<file path="src/rtl/fric_pkg.sv">
// Shared constants and types for the fric master-port arbiter.
package fric_pkg;

    // Command types understood by fric_client_master
    localparam logic [3:0] CTYP_WRITE = 4'h0;
    localparam logic [3:0] CTYP_READ  = 4'h2;

    // Arbiter FSM encoding
    localparam logic [1:0] ST_IDLE    = 2'd0;
    localparam logic [1:0] ST_ISSUE   = 2'd1;
    localparam logic [1:0] ST_WAIT_RD = 2'd2;

    // Read data substituted when the read-reply watchdog fires
    localparam logic [15:0] FRIC_ERR_RDAT = 16'hDEAD;

    // One captured command as presented to the master port
    typedef struct packed {
        logic [3:0]  ctyp;
        logic [3:0]  port;
        logic [7:0]  addr;
        logic [15:0] wdat;
    } fric_cmd_t;

endpackage

</file>
<file path="src/rtl/fric_master_arbiter_if.sv">
// Command/reply bus between the arbiter and the fric_client_master instance.
interface fric_master_arbiter_if;
    logic [3:0]  m_ctyp;
    logic [3:0]  m_port;
    logic [7:0]  m_addr;
    logic [15:0] m_wdat;
    logic        m_tstb;
    logic        m_trdy;
    logic        m_rstb;
    logic [15:0] m_rdat;

    // The arbiter side issues commands and receives replies
    modport master (
        output m_ctyp, m_port, m_addr, m_wdat, m_tstb,
        input  m_trdy, m_rstb, m_rdat
    );

    // The client-master side accepts commands and returns replies
    modport slave (
        input  m_ctyp, m_port, m_addr, m_wdat, m_tstb,
        output m_trdy, m_rstb, m_rdat
    );
endinterface

</file>
<file path="src/rtl/fric_rr_arbiter.sv">
// Combinational round-robin search: first request strictly above ptr, wrapping.
module fric_rr_arbiter #(
    parameter int N_REQ = 4
) (
    input  logic [N_REQ-1:0] req,
    input  logic [2:0]       ptr,
    output logic [N_REQ-1:0] gnt,
    output logic [2:0]       idx
);
    logic [N_REQ-1:0] upper_mask;
    logic [N_REQ-1:0] upper_req;
    logic [N_REQ-1:0] sel_req;
    logic [2:0]       enc [N_REQ];

    // Positions above the last winner get first look
    for (genvar gi = 0; gi < N_REQ; gi++) begin : g_mask
        assign upper_mask[gi] = (3'(gi) > ptr);
        assign enc[gi]        = gnt[gi] ? 3'(gi) : 3'd0;
    end

    assign upper_req = req & upper_mask;
    assign sel_req   = (|upper_req) ? upper_req : req;
    // Isolate the lowest set bit of the selected request set
    assign gnt       = sel_req & (~sel_req + 1'b1);

    // Encode the one-hot grant into an index
    always_comb begin
        idx = 3'd0;
        for (int i = 0; i < N_REQ; i++) begin
            idx = idx | enc[i];
        end
    end
endmodule

</file>
<file path="src/rtl/fric_master_arbiter.sv">
// Round-robin sharing of one fric_client_master port between N_REQ requesters.
// Grant is held through command acceptance and, for reads, until the reply.
// Optional read-reply watchdog: define FRIC_ARB_TIMEOUT_EN.
module fric_master_arbiter
    import fric_pkg::*;
#(
    parameter int N_REQ          = 4,
    parameter int TIMEOUT_CYCLES = 1023
) (
    input  logic                 clk,
    input  logic                 rst,
    input  logic [N_REQ-1:0]     rq_valid,
    output logic [N_REQ-1:0]     rq_ready,
    input  logic [4*N_REQ-1:0]   rq_ctyp,
    input  logic [4*N_REQ-1:0]   rq_port,
    input  logic [8*N_REQ-1:0]   rq_addr,
    input  logic [16*N_REQ-1:0]  rq_wdat,
    output logic [N_REQ-1:0]     rsp_valid,
    output logic [15:0]          rsp_rdat,
    output logic                 rsp_err,
    fric_master_arbiter_if.master m,
    output logic                 busy,
    output logic [2:0]           owner
);
    localparam int IDX_W = (N_REQ > 1) ? $clog2(N_REQ) : 1;

    fric_cmd_t        cmd_arr [N_REQ];
    logic [N_REQ-1:0] win_gnt;
    logic [2:0]       win_idx;

    logic [1:0]       state_q, state_d;
    logic [2:0]       ptr_q, ptr_d;
    logic [2:0]       owner_q, owner_d;
    fric_cmd_t        cmd_q, cmd_d;
    logic [N_REQ-1:0] rsp_valid_q, rsp_valid_d;
    logic [15:0]      rsp_rdat_q, rsp_rdat_d;

`ifdef FRIC_ARB_TIMEOUT_EN
    logic             rsp_err_q, rsp_err_d;
    logic [15:0]      wd_cnt_q, wd_cnt_d;
    logic             wd_expired;
    assign wd_expired = (wd_cnt_q == 16'(TIMEOUT_CYCLES));
    assign rsp_err    = rsp_err_q;
`else
    logic [15:0]      unused_timeout;
    assign unused_timeout = 16'(TIMEOUT_CYCLES);
    assign rsp_err        = 1'b0;
`endif

    // Unpack each requester's command fields
    for (genvar gi = 0; gi < N_REQ; gi++) begin : g_fields
        assign cmd_arr[gi] = {rq_ctyp[gi*4 +: 4], rq_port[gi*4 +: 4],
                              rq_addr[gi*8 +: 8], rq_wdat[gi*16 +: 16]};
    end

    fric_rr_arbiter #(.N_REQ(N_REQ)) u_rr (
        .req (rq_valid),
        .ptr (ptr_q),
        .gnt (win_gnt),
        .idx (win_idx)
    );

    // Next-state, grant capture and reply generation
    always_comb begin
        state_d     = state_q;
        ptr_d       = ptr_q;
        owner_d     = owner_q;
        cmd_d       = cmd_q;
        rsp_valid_d = '0;
        rsp_rdat_d  = rsp_rdat_q;
`ifdef FRIC_ARB_TIMEOUT_EN
        rsp_err_d   = rsp_err_q;
        wd_cnt_d    = wd_cnt_q;
`endif
        case (state_q)
            ST_IDLE: begin
                if (|win_gnt) begin
                    cmd_d   = cmd_arr[win_idx[IDX_W-1:0]];
                    ptr_d   = win_idx;
                    owner_d = win_idx;
                    state_d = ST_ISSUE;
                end
            end
            ST_ISSUE: begin
                if (m.m_trdy) begin
                    state_d = (cmd_q.ctyp == CTYP_READ) ? ST_WAIT_RD : ST_IDLE;
`ifdef FRIC_ARB_TIMEOUT_EN
                    wd_cnt_d = '0;
`endif
                end
            end
            ST_WAIT_RD: begin
                // A real reply beats the watchdog when both land together
                if (m.m_rstb) begin
                    rsp_rdat_d                     = m.m_rdat;
                    rsp_valid_d[owner_q[IDX_W-1:0]] = 1'b1;
`ifdef FRIC_ARB_TIMEOUT_EN
                    rsp_err_d                      = 1'b0;
`endif
                    state_d                        = ST_IDLE;
                end
`ifdef FRIC_ARB_TIMEOUT_EN
                else if (wd_expired) begin
                    rsp_rdat_d                     = FRIC_ERR_RDAT;
                    rsp_valid_d[owner_q[IDX_W-1:0]] = 1'b1;
                    rsp_err_d                      = 1'b1;
                    state_d                        = ST_IDLE;
                end else begin
                    wd_cnt_d = wd_cnt_q + 16'd1;
                end
`endif
            end
            default: state_d = ST_IDLE;
        endcase
    end

    // State registers; reset aborts any transaction without a reply
    always_ff @(posedge clk) begin
        if (rst) begin
            state_q     <= ST_IDLE;
            ptr_q       <= 3'(N_REQ - 1);
            owner_q     <= '0;
            cmd_q       <= '0;
            rsp_valid_q <= '0;
            rsp_rdat_q  <= '0;
`ifdef FRIC_ARB_TIMEOUT_EN
            rsp_err_q   <= 1'b0;
            wd_cnt_q    <= '0;
`endif
        end else begin
            state_q     <= state_d;
            ptr_q       <= ptr_d;
            owner_q     <= owner_d;
            cmd_q       <= cmd_d;
            rsp_valid_q <= rsp_valid_d;
            rsp_rdat_q  <= rsp_rdat_d;
`ifdef FRIC_ARB_TIMEOUT_EN
            rsp_err_q   <= rsp_err_d;
            wd_cnt_q    <= wd_cnt_d;
`endif
        end
    end

    // Accept is only offered while idle, and never during reset
    assign rq_ready  = ((state_q == ST_IDLE) && !rst) ? win_gnt : '0;
    assign m.m_ctyp  = cmd_q.ctyp;
    assign m.m_port  = cmd_q.port;
    assign m.m_addr  = cmd_q.addr;
    assign m.m_wdat  = cmd_q.wdat;
    assign m.m_tstb  = (state_q == ST_ISSUE);
    assign rsp_valid = rsp_valid_q;
    assign rsp_rdat  = rsp_rdat_q;
    assign busy      = (state_q != ST_IDLE);
    assign owner     = owner_q;
endmodule

</file>
<file path="src/flat_wrapper.sv">
// flat-port wrapper written by rule: the top's interface ports become plain ports
module fric_master_arbiter_flat import fric_pkg::*;
#(
    parameter int N_REQ          = 4,
    parameter int TIMEOUT_CYCLES = 1023
)
  (clk, rst, rq_valid, rq_ready, rq_ctyp, rq_port, rq_addr, rq_wdat, rsp_valid, rsp_rdat, rsp_err, busy, owner, m_m_ctyp, m_m_port, m_m_addr, m_m_wdat, m_m_tstb, m_m_trdy, m_m_rstb, m_m_rdat);
  fric_master_arbiter_if m_i ();
  input  logic clk;
  input  logic rst;
  input  logic [N_REQ-1:0] rq_valid;
  output logic [N_REQ-1:0] rq_ready;
  input  logic [4*N_REQ-1:0] rq_ctyp;
  input  logic [4*N_REQ-1:0] rq_port;
  input  logic [8*N_REQ-1:0] rq_addr;
  input  logic [16*N_REQ-1:0] rq_wdat;
  output logic [N_REQ-1:0] rsp_valid;
  output logic [15:0] rsp_rdat;
  output logic rsp_err;
  output logic busy;
  output logic [2:0] owner;
  output wire logic [$bits(m_i.m_ctyp)-1:0] m_m_ctyp;
  output wire logic [$bits(m_i.m_port)-1:0] m_m_port;
  output wire logic [$bits(m_i.m_addr)-1:0] m_m_addr;
  output wire logic [$bits(m_i.m_wdat)-1:0] m_m_wdat;
  output wire logic [$bits(m_i.m_tstb)-1:0] m_m_tstb;
  input wire logic [$bits(m_i.m_trdy)-1:0] m_m_trdy;
  input wire logic [$bits(m_i.m_rstb)-1:0] m_m_rstb;
  input wire logic [$bits(m_i.m_rdat)-1:0] m_m_rdat;
  assign m_m_ctyp = m_i.m_ctyp;
  assign m_m_port = m_i.m_port;
  assign m_m_addr = m_i.m_addr;
  assign m_m_wdat = m_i.m_wdat;
  assign m_m_tstb = m_i.m_tstb;
  assign m_i.m_trdy = m_m_trdy;
  assign m_i.m_rstb = m_m_rstb;
  assign m_i.m_rdat = m_m_rdat;
  fric_master_arbiter #(.N_REQ(N_REQ), .TIMEOUT_CYCLES(TIMEOUT_CYCLES)) u_core (.clk(clk), .rst(rst), .rq_valid(rq_valid), .rq_ready(rq_ready), .rq_ctyp(rq_ctyp), .rq_port(rq_port), .rq_addr(rq_addr), .rq_wdat(rq_wdat), .rsp_valid(rsp_valid), .rsp_rdat(rsp_rdat), .rsp_err(rsp_err), .m(m_i), .busy(busy), .owner(owner));
endmodule
</file>
<file path="config.mk">
export PLATFORM = asap7
export DESIGN_NAME = fric_master_arbiter_flat
export DESIGN_NICKNAME = d
export VERILOG_FILES = /design/src/rtl/fric_pkg.sv /design/src/rtl/fric_master_arbiter_if.sv /design/src/rtl/fric_rr_arbiter.sv /design/src/rtl/fric_master_arbiter.sv /design/src/flat_wrapper.sv
export SDC_FILE = /design/constraint.sdc
export NUM_CORES = 1
export LEC_CHECK = 0
export ABC_CLOCK_PERIOD_IN_PS = 350
export BUFFER_PORTS_ARGS = -buffer_cell BUFx2_ASAP7_75t_R
export CAP_MARGIN = 0
export CORE_UTILIZATION = 44
export CORNER = TC
export DETAILED_ROUTE_END_ITERATION = 7
export GPL_ROUTABILITY_DRIVEN = 0
export GPL_TIMING_DRIVEN = 0
export PLACE_DENSITY = 0.86
export SLEW_MARGIN = 15
export SYNTH_ARGS = -nofsm -noshare
export SYNTH_HDL_FRONTEND = slang
export SYNTH_SLANG_ARGS = --single-unit
</file>
<file path="constraint.sdc">
# times in ps, capacitances in fF
create_clock -name clk -period 350 [get_ports clk]
set_clock_uncertainty 20 [all_clocks]
set_input_delay 35 -clock clk [delete_from_list [all_inputs] [get_ports clk]]
set_output_delay 35 -clock clk [all_outputs]
set_load 5 [all_outputs]
</file>
# Word level (Yosys, flattened, before mapping)
# Index checks and enable logic that the tools add are counted.
word_totals:
  regBits: 60
  input_bits: 152
  word_cells: 56
  out_inout_bits: 62
classes:
  n_mux: 15
  addsub: 1
  n_lt_le_gt_ge: 6
  bitwise_logic: 8
  n_eq_ne: 6
  reduce_logical: 11
op_table:
  columns: ["operator", "n"]
  rows:
  - ["$bmux 32 s2", 1]
  - ["$mux 32", 2]
  - ["$mux 2", 6]
  - ["$and 4x4->4", 2]
  - ["$mux 4", 2]
  - ["$reduce_or 4->1", 2]
  - ["$gt 2x3->1 const A", 2]
  - ["$pmux 2 s3", 1]
  - ["$add 4x1->4 const B", 1]
  - ["$eq 4x2->1 const B", 1]
  - ["$ne 2x1->1 const B", 2]
  - ["$not 4->4", 1]
  - ["$reduce_and 2->1", 2]
  - ["$ge 3x3->1 const B", 1]
  - ["$gt 1x3->1 const A", 1]
  - ["$lt 2x3->1 const B", 1]
  - ["$not 2->3", 1]
  - ["$or 3x2->3", 1]
  - ["$reduce_and 3->1", 1]
  - ["$reduce_or 3->1", 1]
  - ["$demux 1 s2", 1]
  - ["$eq 2x1->1 const B", 1]
  - ["$eq 2x2->1 const B", 1]
  - ["$ge 2x1->1 const B", 1]
  - ["other kinds (8)", 11]

# Logic depth before layout (Yosys ltp)
# Gate-level depths: netlist of run 1.
logic_depth:
  ltp_word: 14
  ltp_mapped: 8
  ltp_nobuf: 5

# Cells and area by module
# Synthesis of run 1 repeated with hierarchy kept, for this count alone.
unflattened:
  cells_unflattened: 544
  area_unflattened_um2: 57.358
modules_own_cells:
  columns: ["module", "instances", "area_per_inst_um2", "seq_area_each_um2", "cells_each"]
  rows:
  - ["fric_master_arbiter", 1, 55.054, 17.204, 519]
  - ["fric_rr_arbiter", 1, 2.304, 0.000, 25]

# Least setup slack after synthesis of run 1
# OpenSTA, ideal clock, no wires.
synth_timing:
  kind: "register to register"
  startpoint: "register u_core.ptr_q[1]"
  endpoint: "register u_core.cmd_q (netlist bit u_core.m.m_addr[7])"
  setup_slack_ps: 44.9
  n_path_buf: 2
  synth_period_minus_slack_ps: 305.1
  required_ps: 309.5
  arrival_time_ps: 264.6
  stages_incl_launch_ff: 8
  setup_time_ps: 20.5
  path_cell_list: "DFFHQNx1 -> INVx1 -> BUFx3 -> AND2x2 -> AO221x2 -> BUFx2 -> NOR2x1 -> AO221x1"
synth_between:
  elab_chain_len: 14
  word_cells_on_any_way: 20
  classes_between: "1 x add/sub; 3 x order compare; 7 x mux; 6 x bitwise; 3 x reduce/logical"
synth_lines:
  columns: ["item", "line", "source"]
  rows:
  - ["from (decl)", "fric_master_arbiter.sv:32", "logic [2:0] ptr_q, ptr_d;"]
  - ["from (signal assigned)", "fric_master_arbiter.sv:121", "ptr_q <= 3'(N_REQ - 1);"]
  - ["from (signal assigned)", "fric_master_arbiter.sv:132", "ptr_q <= ptr_d;"]
  - ["$gt 1x3->1 / $gt 2x3->1 (equally long branches)", "fric_rr_arbiter.sv:17", "assign upper_mask[gi] = (3'(gi) > ptr);"]
  - ["$and 4x4->4 *", "fric_rr_arbiter.sv:21", "assign upper_req = req & upper_mask;"]
  - ["$reduce_or 4->1", "fric_rr_arbiter.sv:22", "assign sel_req = (|upper_req) ? upper_req : req;"]
  - ["$mux 4 *", "fric_rr_arbiter.sv:22", null]
  - ["$not 4->4", "fric_rr_arbiter.sv:24", "assign gnt = sel_req & (~sel_req + 1'b1);"]
  - ["$add 4x1->4", "fric_rr_arbiter.sv:24", null]
  - ["$and 4x4->4 *", "fric_rr_arbiter.sv:24", null]
  - ["$mux 1 / $mux 2 (equally long branches)", "fric_rr_arbiter.sv:18", "assign enc[gi] = gnt[gi] ? 3'(gi) : 3'd0;"]
  - ["$or 1x2->2", "fric_rr_arbiter.sv:30", "idx = idx | enc[i];"]
  - ["$or 3x2->3", "fric_rr_arbiter.sv:30", null]
  - ["$not 2->3 (not written as such)", "fric_master_arbiter.sv:78", "cmd_d = cmd_arr[win_idx[IDX_W-1:0]];"]
  - ["$bmux 32 s2", "fric_master_arbiter.sv:78", null]
  - ["$mux 32 (not written as such) (2 in a row)", "fric_master_arbiter.sv:78", null]
  - ["to (signal assigned)", "fric_master_arbiter.sv:134", "cmd_q <= cmd_d;"]
  - ["to (decl)", "fric_master_arbiter.sv:34", "fric_cmd_t cmd_q, cmd_d;"]
# Every way passes the cells marked *; elsewhere a longest branch is shown, timed or not. The select of a mux whose other input is x is not followed.
# A chain may end at the register's enable or synchronous reset.

# Final worst setup path of run 1
layout_timing:
  startpoint: "register u_core.ptr_q[0]"
  endpoint: "output port rq_ready[2]"
layout_between:
  elab_chain_len: 8
  word_cells_on_any_way: 10
  classes_between: "1 x add/sub; 3 x order compare; 2 x mux; 3 x bitwise; 1 x reduce/logical"
layout_lines:
  columns: ["item", "line", "source"]
  rows:
  - ["$gt 1x3->1 / $gt 2x3->1 (equally long branches)", "fric_rr_arbiter.sv:17", null]
  - ["$and 4x4->4 *", "fric_rr_arbiter.sv:21", null]
  - ["$reduce_or 4->1", "fric_rr_arbiter.sv:22", null]
  - ["$mux 4 *", "fric_rr_arbiter.sv:22", null]
  - ["$not 4->4", "fric_rr_arbiter.sv:24", null]
  - ["$add 4x1->4", "fric_rr_arbiter.sv:24", null]
  - ["$and 4x4->4 *", "fric_rr_arbiter.sv:24", null]
  - ["$mux 4 *", "fric_master_arbiter.sv:145", "assign rq_ready = ((state_q == ST_IDLE) && !rst) ? win_gnt : '0;"]
  - ["to (decl)", "flat_wrapper.sv:12", "output logic [N_REQ-1:0] rq_ready;"]
# Every way passes the cells marked *; elsewhere a longest branch is shown, timed or not.

==> flow_metrics.env, run 1 <==
export IMPL_pwr_density_cell_nw_per_um2=9740
export IMPL_drt_initial_drc_count=239
export IMPL_synth_ff_type="DFFHQNx1"
export IMPL_grt_overflow=0
export IMPL_initial_core_util_pct=45.7
export IMPL_routed_wl_um=1810
export IMPL_cellLeakagePower_nw=70.1
export IMPL_ys_ff_latch=58
export IMPL_io_buffers=208
export IMPL_floorplan_die_area_um2=173
export IMPL_num_rows=40
export IMPL_synthCells=457
export IMPL_status="finished, final reports clean"
export IMPL_drt_antenna_violating_nets=0
export IMPL_drv_slew=0
export IMPL_clk_pin_slew_ps=23
export IMPL_finalSetupTns_ps=0
export IMPL_critPathArrivalTime_ps=287
export IMPL_yosysWarnings=1
export IMPL_crit_top_cell="AND3x1"
export IMPL_synth_top_cell_area_share_pct=31.0
export IMPL_crit_required_ps=295
export IMPL_clkPwrFrac_pct=32.1
export IMPL_layout_drive_gt1_share_pct=55.0
export IMPL_placed_cell_area_um2=72.2
export IMPL_drtPass1Iterations=4
export IMPL_tightest_slew_ps=70.8
export IMPL_timing_fmax_ghz=2.93
export IMPL_io_pins=214
export IMPL_drc_errors=0
export IMPL_yosys_area_top_type="DFFHQNx1"
export IMPL_stdcell_area_um2=79.8
export IMPL_viasPerCell=7.29
export IMPL_ir_drop_v=0.00742
export IMPL_p_switching_mw=0.240
export IMPL_cts_tree="built"
export IMPL_min_path_type="in2reg"
export IMPL_cts_root_buf="BUFx4"
export IMPL_cts_made_buffers=9
export IMPL_min_path_cells=3
export IMPL_crit_type="reg2out"
export IMPL_async_flop_share_pct=0
export IMPL_crit_path_max_fanout=5
export IMPL_cpPeakStageDelay_ps=75
export IMPL_cap_violations=0
export IMPL_p_seq_share_pct=30.7
export IMPL_grt_util_all_layers_pct=12.0
export IMPL_fp_coreArea_um2=120
export IMPL_fin_crit_sh_pct=97.6
export IMPL_insertion_delay_ps=62
export IMPL_h_tree_depth=3
export IMPL_ff2ff_path_depth=7
export IMPL_min_period_ps=342
export IMPL_dp_hpwl_um=1380
export IMPL_finalHoldViolations=0
export IMPL_grt_pass1_vias=5664
export IMPL_swShare_pct=31.0
export IMPL_pwr_share_comb_pct=37.2
export IMPL_nets=889
export IMPL_die_x_um=13.1
export IMPL_setup_viol=0
export IMPL_ys_seq_area_share_pct=31.0
export IMPL_synth_area_top_cells="DFFHQNx1 (31%), AO221x1 (17%), AND3x1 (10%)"
export IMPL_worstSetupStartpointType="register"
export IMPL_syn_avg_cell_area_um2=0.120
export IMPL_clk_path_buf_depth=2
export IMPL_ys_types=24
export IMPL_cpMaxStageDelayCell="DFFHQNx2"
export IMPL_power_internal_mw=0.536
export IMPL_rsz0062_at_grt="false"
export IMPL_cp_end_kind="output pin"
export IMPL_crit_chain="AND2x4, OR2x2, AND3x1, NOR2x1, AND3x1, BUFx2"
export IMPL_antennaDiodeCount=0
export IMPL_area_delta_synth_final_pct=46.0
export IMPL_fp_dieH_um=13.1
export IMPL_grt_max_degree=12
export IMPL_vias=5996
export IMPL_grt_first_pass_wirelength_um=2710
export IMPL_wl_per_cell_um=2.20
export IMPL_syn_cell_area_um2=54.6
export IMPL_relSlewSlack_pct=77.9
export IMPL_cts_sinks=58
==> state kept, by name, summed over array words and instances (netlist names) <==
name and cells:
u_core.ptr_q 2, u_core.owner 2, u_core.m.m_addr 8, u_core.m.m_wdat 16, u_core.rsp_valid 4, u_core.rsp_rdat 16
u_core.state_q 2, u_core.m.m_port 4, u_core.m.m_ctyp 4
==> cells in the mapped netlist (all sizes together) (2+ instances only) <==
cell type and number:
AO21 14, OAI21 4, OA211 32, AOI21 3
AND4 4, DFFHQN 58, INV 66, OR3 3
BUF 48, OA21 11, NAND2 24, AO221 65
OR4 2, AND2 19, OR2 7, NOR2 7
AND3 63, AO32 25
==> through the flow <==
stage / hold WS (ps) / cells / setup WS, ps / utilization, % / power, mW
after floorplan: 27.8 / 458 / 44.9 / - / 0.442
after global placement: 40.9 / 746 / 21.6 / 60.4 / 0.515
after detailed placement: 42.0 / 746 / 17.7 / 60.4 / 0.518
after CTS: 0.0120 / 807 / 3.06 / 65.6 / 0.770
after global routing: 0.00127 / 822 / 0.821 / 66.7 / 0.795
final: 1.56 / 822 / 8.24 / 66.7 / 0.776
==> repair_timing <==
item                                   CTS  global route
hold buffers                            43            15
setup buffers                            2             0
endpoints found under the hold margin   39            14
gates resized for setup                  2             5
setup endpoints to repair                3             3
==> worst paths after layout <==
kind	from	slack, ps	to
worst max register to register	u_core.ptr_q[0]	26	u_core.m.m_wdat[4]
worst min-delay path	rq_wdat[10]	2	u_core.m.m_wdat[10]
worst max-delay path	u_core.ptr_q[0]	8	rq_ready[2]
worst min register to register	u_core.owner[0]	43	u_core.rsp_valid[3]
==> area by class of cell <==
cell class | instances | area, um2
Fill cell | 591 | 39.8
Multi-Input combinational cell | 284 | 31.1
Timing Repair Buffer | 268 | 19.6
Sequential cell | 58 | 16.9
Buffer | 48 | 3.88
Inverter | 66 | 2.90
Clock buffer | 15 | 2.84
Tap cell | 80 | 2.33
Clock inverter | 1 | 0.102
Tie cell | 2 | 0.0875
==> power groups by stage <==
stage                     Sequential, mW  Clock, mW  Combinational [mW]
after floorplan                    0.246          0               0.196
after global placement             0.247          0               0.268
after detailed placement           0.247          0               0.271
after CTS                          0.238      0.249               0.282
after global routing               0.240      0.255               0.300
final                              0.239      0.249               0.289
==> routing by layer <==
layer | part of all wire, % | wire length [um] | GRT usage (%)
M7 | 0 | 0 | 0
M6 | 0 | 0 | 0
M5 | 8.9 | 161 | 7.06
M4 | 13 | 240 | 4.61
M3 | 46 | 829 | 23.2
M2 | 32 | 573 | 23.9
==> cell families after synthesis <==
logic type | count (synthesis) | share of synthesized area (%)
AOI/OAI and AO/OA | 155 | 35.7
buffers and inverters | 114 | 12.3
DFF | 58 | 31.0
other | 1 | 0.0801
and+or+nand+nor | 129 | 21.0
==> worst max-delay path, delay by kind of cell (launching register included) <==
family        cells  cell delay (ps)
flops             1               75
simple gates      5              119
buf+inv           1               29
==> cell usage in the layout (no fill, tap or decap) <==
master    instances
NAND2x2           3
BUFx2           307
OR2x2             7
DFFHQNx2          2
INVx2             1
OA21x2           11
NAND2x1          21
OR4x1             2
TIELOx1           2
AOI21x1           3
AOI211x1          1
BUFx10            3
AND2x2           18
BUFx4             9
BUFx6f            5
NOR2x1            7
AO221x2           1
BUFx3             4
OA211x2          32
AND4x1            4
AO221x1          64
AO32x1           25
INVx5             1
OR3x1             3
OAI21x1           4
BUFx24            3
DFFHQNx1         56
AO21x1           14
INVx1            65
AND3x1           63
AND2x4            1
Note: power is estimated with default switching activity, not from simulation.
==> inputs of run 2 (changes only) <==
- GPL_TIMING_DRIVEN: 0 -> 1
==> flow_metrics.env, run 2 (synthesis gave the netlist of run 1 again) <==
export IMPL_status="finished, final reports clean"
export IMPL_cp_end_kind="output pin"
export IMPL_viasPerCell=7.30
export IMPL_min_from="rq_wdat[30]"
export IMPL_die_x_um=13.1
export IMPL_drc_errors=0
export IMPL_finalSetupTns_ps=0
export IMPL_fp_dieH_um=13.1
export IMPL_final_core_utilization_pct=63.7
export IMPL_cts_sinks=58
export IMPL_crit_required_ps=295
export IMPL_cp_startpoint="u_core.ptr_q[1]"
export IMPL_grt_pass1_vias=5428
export IMPL_cts_tree="built"
export IMPL_fin_crit_sh_pct=97.0
export IMPL_routed_wl_um=1710
export IMPL_min_path_type="in2reg"
export IMPL_m4_length_um=236
export IMPL_critPathArrivalTime_ps=285
export IMPL_initial_core_util_pct=45.7
export IMPL_grt_util_all_layers_pct=11.2
export IMPL_grt_overflow=0
export IMPL_relSlewSlack_pct=63.4
export IMPL_antennaDiodeCount=0
export IMPL_drtPass1Iterations=4
export IMPL_fp_coreArea_um2=120
export IMPL_dp_hpwl_um=1240
export IMPL_wl_m3_um=807
export IMPL_final_cell_mix="BUFx2 (266), INVx1 (66), AO221x1 (64)"
export IMPL_grt_first_pass_wirelength_um=2540
export IMPL_cellLeakagePower_nw=65.3
export IMPL_ir_drop_v=0.00477
export IMPL_area_delta_synth_final_pct=39.4
export IMPL_drv_slew=0
export IMPL_wl_m2_um=514
export IMPL_final_common_cell="BUFx2"
export IMPL_stdcell_area_um2=76.2
export IMPL_reg2reg_from="u_core.ptr_q[1]"
export IMPL_cts_root_buf="BUFx4"
export IMPL_cts_made_buffers=9
export IMPL_rsz0062_at_grt="false"
export IMPL_floorplan_die_area_um2=173
export IMPL_ff2ff_path_depth=7
export IMPL_drt_antenna_violating_nets=0
export IMPL_clk_path_buf_depth=2
export IMPL_io_buffers=211
export IMPL_drt_initial_drc_count=223
export IMPL_nFillCells=566
export IMPL_io_pins=214
export IMPL_grt_max_degree=51
export IMPL_holdPathEnd="u_core.m.m_wdat[14]"
export IMPL_timing_fmax_ghz=2.95
export IMPL_tightest_slew_ps=117
export IMPL_nets=851
export IMPL_r2r_slack_ps=44
export IMPL_crit_type="reg2out"
export IMPL_num_rows=40
export IMPL_r2r_end="u_core.m.m_wdat[11]"
export IMPL_cap_violations=0
export IMPL_crit_path_max_fanout=14
export IMPL_clk_pin_slew_ps=22
export IMPL_min_period_ps=340
export IMPL_wl_per_cell_um=2.18
export IMPL_setup_viol=0
export IMPL_min_path_cells=3
export IMPL_insertion_delay_ps=62
export IMPL_placed_cell_area_um2=69.9
export IMPL_h_tree_depth=3
export IMPL_vias=5727
export IMPL_worstSetupStartpointType="register"
export IMPL_pwr_density_cell_nw_per_um2=9120
export IMPL_layout_drive_gt1_share_pct=52.3
export IMPL_finalHoldViolations=0
## run 2: changes by cell type in the layout (fill, tap and decap cells not counted), sizes merged
cell  delta
INV      +1
BUF     -39
## run 2: metrics by stage
stage | cells | hold slack (ps) | setup slack, ps | power [mW]
3_5_place_dp | 713 | 41.0 | 34.6 | 0.505
2_1_floorplan | 458 | 27.8 | 44.9 | 0.442
3_3_place_gp | 713 | 40.6 | 35.0 | 0.502
6_report | 784 | 1.75 | 10.4 | 0.695
5_1_grt | 784 | -0.0911 | 0.305 | 0.713
4_1_cts | 764 | 0.00655 | 2.43 | 0.689
## run 2: layout make-up
cell class                      instances  area (um2)  area share (%)
Sequential cell                        58        16.9            22.2
Timing Repair Buffer                  278        20.7            27.2
Tie cell                                2      0.0875           0.115
Multi-Input combinational cell        284        31.1            40.8
Clock buffer                           14        1.95            2.57
Inverter                               66        2.89            3.79
Tap cell                               80        2.33            3.06
Clock inverter                          2       0.146           0.191
## run 2: worst max-delay path by stage
stage | end | slack, ps | depth (start not counted)
2_1_floorplan | u_core.m.m_addr[7] | 45 | 7
3_3_place_gp | u_core.m.m_ctyp[1] | 35 | 5
3_5_place_dp | u_core.m.m_wdat[11] | 35 | 7
4_1_cts | rq_ready[3] | 2 | 7
5_1_grt | rq_ready[3] | 0.3 | 7
6_report | rq_ready[2] | 10 | 7
## run 2: what timing repair did
item / 4_1_cts / 5_1_grt
endpoints found under the setup margin: 2 / 2
hold endpoints to repair: 34 / 20
gates resized for setup: 1 / 4
hold buffers: 34 / 20
setup buffers: 1 / 0
## run 2: power by group
group | switching [mW] | internal, mW
clock network | 0.0755 | 0.108
logic | 0.145 | 0.128
registers | 0.00861 | 0.230
## run 2: worst max-delay path: stages, from the launching register on
cell	delay (ps)
DFFHQNx1	61
BUFx6f	27
OAI21x1	15
OR2x2	28
AND3x1	18
NOR2x1	14
AND3x1	28
BUFx2	29
## run 2: per-layer routing
| metal | share of wire, % | up-vias | track usage, % |
|---|---|---|---|
| M6 | 0 | 0 | 0 |
| M4 | 14 | 146 | 4.79 |
| M1 | - | 2187 | - |
| M5 | 8.8 | 0 | 6.52 |
| M3 | 47 | 544 | 21.5 |
| M2 | 30 | 2850 | 22.2 |
| M7 | 0 | - | 0 |
==> inputs of run 3 (changes only) <==
- CTS_BUF_LIST: unset -> BUFx4_ASAP7_75t_R BUFx8_ASAP7_75t_R
- MAX_ROUTING_LAYER: unset -> M5
==> flow_metrics.env, run 3 (synthesis gave the netlist of run 1 again) <==
export IMPL_status="finished, final reports clean"
export IMPL_timing_fmax_ghz=2.93
export IMPL_ir_drop_v=0.00604
export IMPL_cpPeakStageDelay_ps=78
export IMPL_relSlewSlack_pct=60.8
export IMPL_crit_path_max_fanout=5
export IMPL_rsz0062_at_grt="false"
export IMPL_power_internal_mw=0.420
export IMPL_num_rows=40
export IMPL_h_tree_depth=3
export IMPL_finalSetupTns_ps=0
export IMPL_worstSetupStartpointType="register"
export IMPL_clk_path_buf_depth=2
export IMPL_multi_input_area_um2=31.1
export IMPL_tightest_slew_ps=125
export IMPL_drc_errors=0
export IMPL_crit_top_cell="AND3x1"
export IMPL_finalHoldViolations=0
export IMPL_crit_type="reg2out"
export IMPL_fin_crit_sh_pct=97.5
export IMPL_p_switching_mw=0.229
export IMPL_io_buffers=211
export IMPL_pwr_share_comb_pct=42.4
export IMPL_crit_chain="AND2x4, OR2x2, AND3x1, NOR2x1, AND3x1, BUFx3"
export IMPL_vias=5789
export IMPL_final_common_cell="BUFx2"
export IMPL_floorplan_die_area_um2=173
export IMPL_min_path_type="in2reg"
export IMPL_cts_tree="built"
export IMPL_power_mw=0.649
export IMPL_dp_hpwl_um=1230
export IMPL_die_x_um=13.1
export IMPL_cp_end_kind="output pin"
export IMPL_setup_viol=0
export IMPL_min_period_ps=341
export IMPL_initial_core_util_pct=45.7
export IMPL_grt_util_all_layers_pct=14.5
export IMPL_insertion_delay_ps=61
export IMPL_clkPwrFrac_pct=20.9
export IMPL_routed_wl_um=1700
export IMPL_fp_coreArea_um2=120
export IMPL_crit_required_ps=295
export IMPL_cp_num_buf_inv=1
export IMPL_nFillCells=581
export IMPL_clk_pin_slew_ps=22
export IMPL_swShare_pct=35.3
export IMPL_fp_dieH_um=13.1
export IMPL_dp_slack_ps=36.1
export IMPL_grt_overflow=0
export IMPL_cts_sinks=58
export IMPL_critPathArrivalTime_ps=286
export IMPL_final_cell_mix="BUFx2 (266), INVx1 (66), AO221x1 (64)"
export IMPL_area_delta_synth_final_pct=39.4
export IMPL_drv_slew=0
export IMPL_cpMaxStageDelayCell="DFFHQNx2"
export IMPL_grt_pass1_vias=5275
export IMPL_layout_drive_gt1_share_pct=52.8
export IMPL_cts_root_buf="BUFx4"
export IMPL_p_seq_share_pct=36.8
export IMPL_io_pins=214
export IMPL_seq_area_um2=16.9
export IMPL_crit_family="simple AND/OR/NAND/NOR gates"
export IMPL_viasPerCell=7.31
export IMPL_drt_initial_drc_count=261
export IMPL_pwr_density_cell_nw_per_um2=8520
export IMPL_grt_max_degree=51
export IMPL_cts_made_buffers=9
export IMPL_drtPass1Iterations=4
export IMPL_grt_first_pass_wirelength_um=2540
export IMPL_drt_antenna_violating_nets=0
export IMPL_nets=859
export IMPL_cellLeakagePower_nw=65.2
export IMPL_wl_per_cell_um=2.15
export IMPL_fin_ws_ps=8.78
export IMPL_antennaDiodeCount=0
export IMPL_cap_violations=0
==> run 3: cell types whose count changed in the layout (fill, tap and decap cells not counted) <==
| cell | previous run | this run |
|---|---|---|
| BUFx4f | 1 | 0 |
| BUFx3 | 8 | 16 |
| BUFx8 | 0 | 1 |
| BUFx10 | 2 | 0 |
| BUFx24 | 1 | 0 |
| INVx2 | 0 | 4 |
| BUFx6f | 5 | 4 |
==> run 3: worst paths after layout <==
check	slack, ps	end	startpoint	cells past startpoint
worst max-delay path	9	rq_ready[2]	u_core.ptr_q[0]	6
worst min-delay path	2	u_core.m.m_wdat[2]	rq_wdat[18]	3
worst max register to register	25	u_core.m.m_wdat[12]	u_core.ptr_q[0]	7
worst min register to register	43	u_core.rsp_valid[1]	u_core.owner[0]	2
==> run 3: power groups by stage <==
stage | sequential (mW) | clock (mW) | combinational, mW
finish | 0.239 | 0.135 | 0.275
global route | 0.240 | 0.142 | 0.285
CTS | 0.238 | 0.136 | 0.267
detailed placement | 0.246 | 0 | 0.258
global placement | 0.246 | 0 | 0.256
floorplan | 0.246 | 0 | 0.196
==> run 3: per-layer routing <==
layer  vias up  GRT usage [%]  wire length (um)
M4         164           4.61               228
M2        2821           22.2               520
M1        2203              -                 -
M7           -              -                 0
M3         601           21.4               800
M5           0           6.62               153
M6           0              -                 0
==> run 3: repair_timing <==
action                                  in CTS  in global routing
resized for setup                            2                  5
endpoints found under the setup margin       3                  3
hold endpoints to repair                    35                 19
hold buffers                                36                 21
setup buffers                                1                  4
pin swaps                                    0                  2
==> run 3: layout make-up <==
class | count | share of cell area, %
Clock inverter | 6 | 0.498
Timing Repair Buffer | 286 | 28.1
Sequential cell | 58 | 22.2
Multi-Input combinational cell | 284 | 40.8
Tap cell | 80 | 3.06
Clock buffer | 10 | 1.44
Tie cell | 2 | 0.115
Inverter | 66 | 3.79
==> run 3: worst min-delay path: cells and delay by family <==
kind | cells | cell delay, ps
buffers and inverters | 1 | 15
AO/OA/AOI/OAI | 2 | 48
==> run 3: through the flow <==
stage	area (um2)	instances	utilization (%)	hold WS, ps
global placement	69.9	714	58.5	40.6
global route	76.2	792	63.7	-0.178
finish	76.2	792	63.7	1.66
detailed placement	69.9	714	58.5	41.0
floorplan	54.7	458	-	27.8
CTS	74.1	767	62.0	0.00318
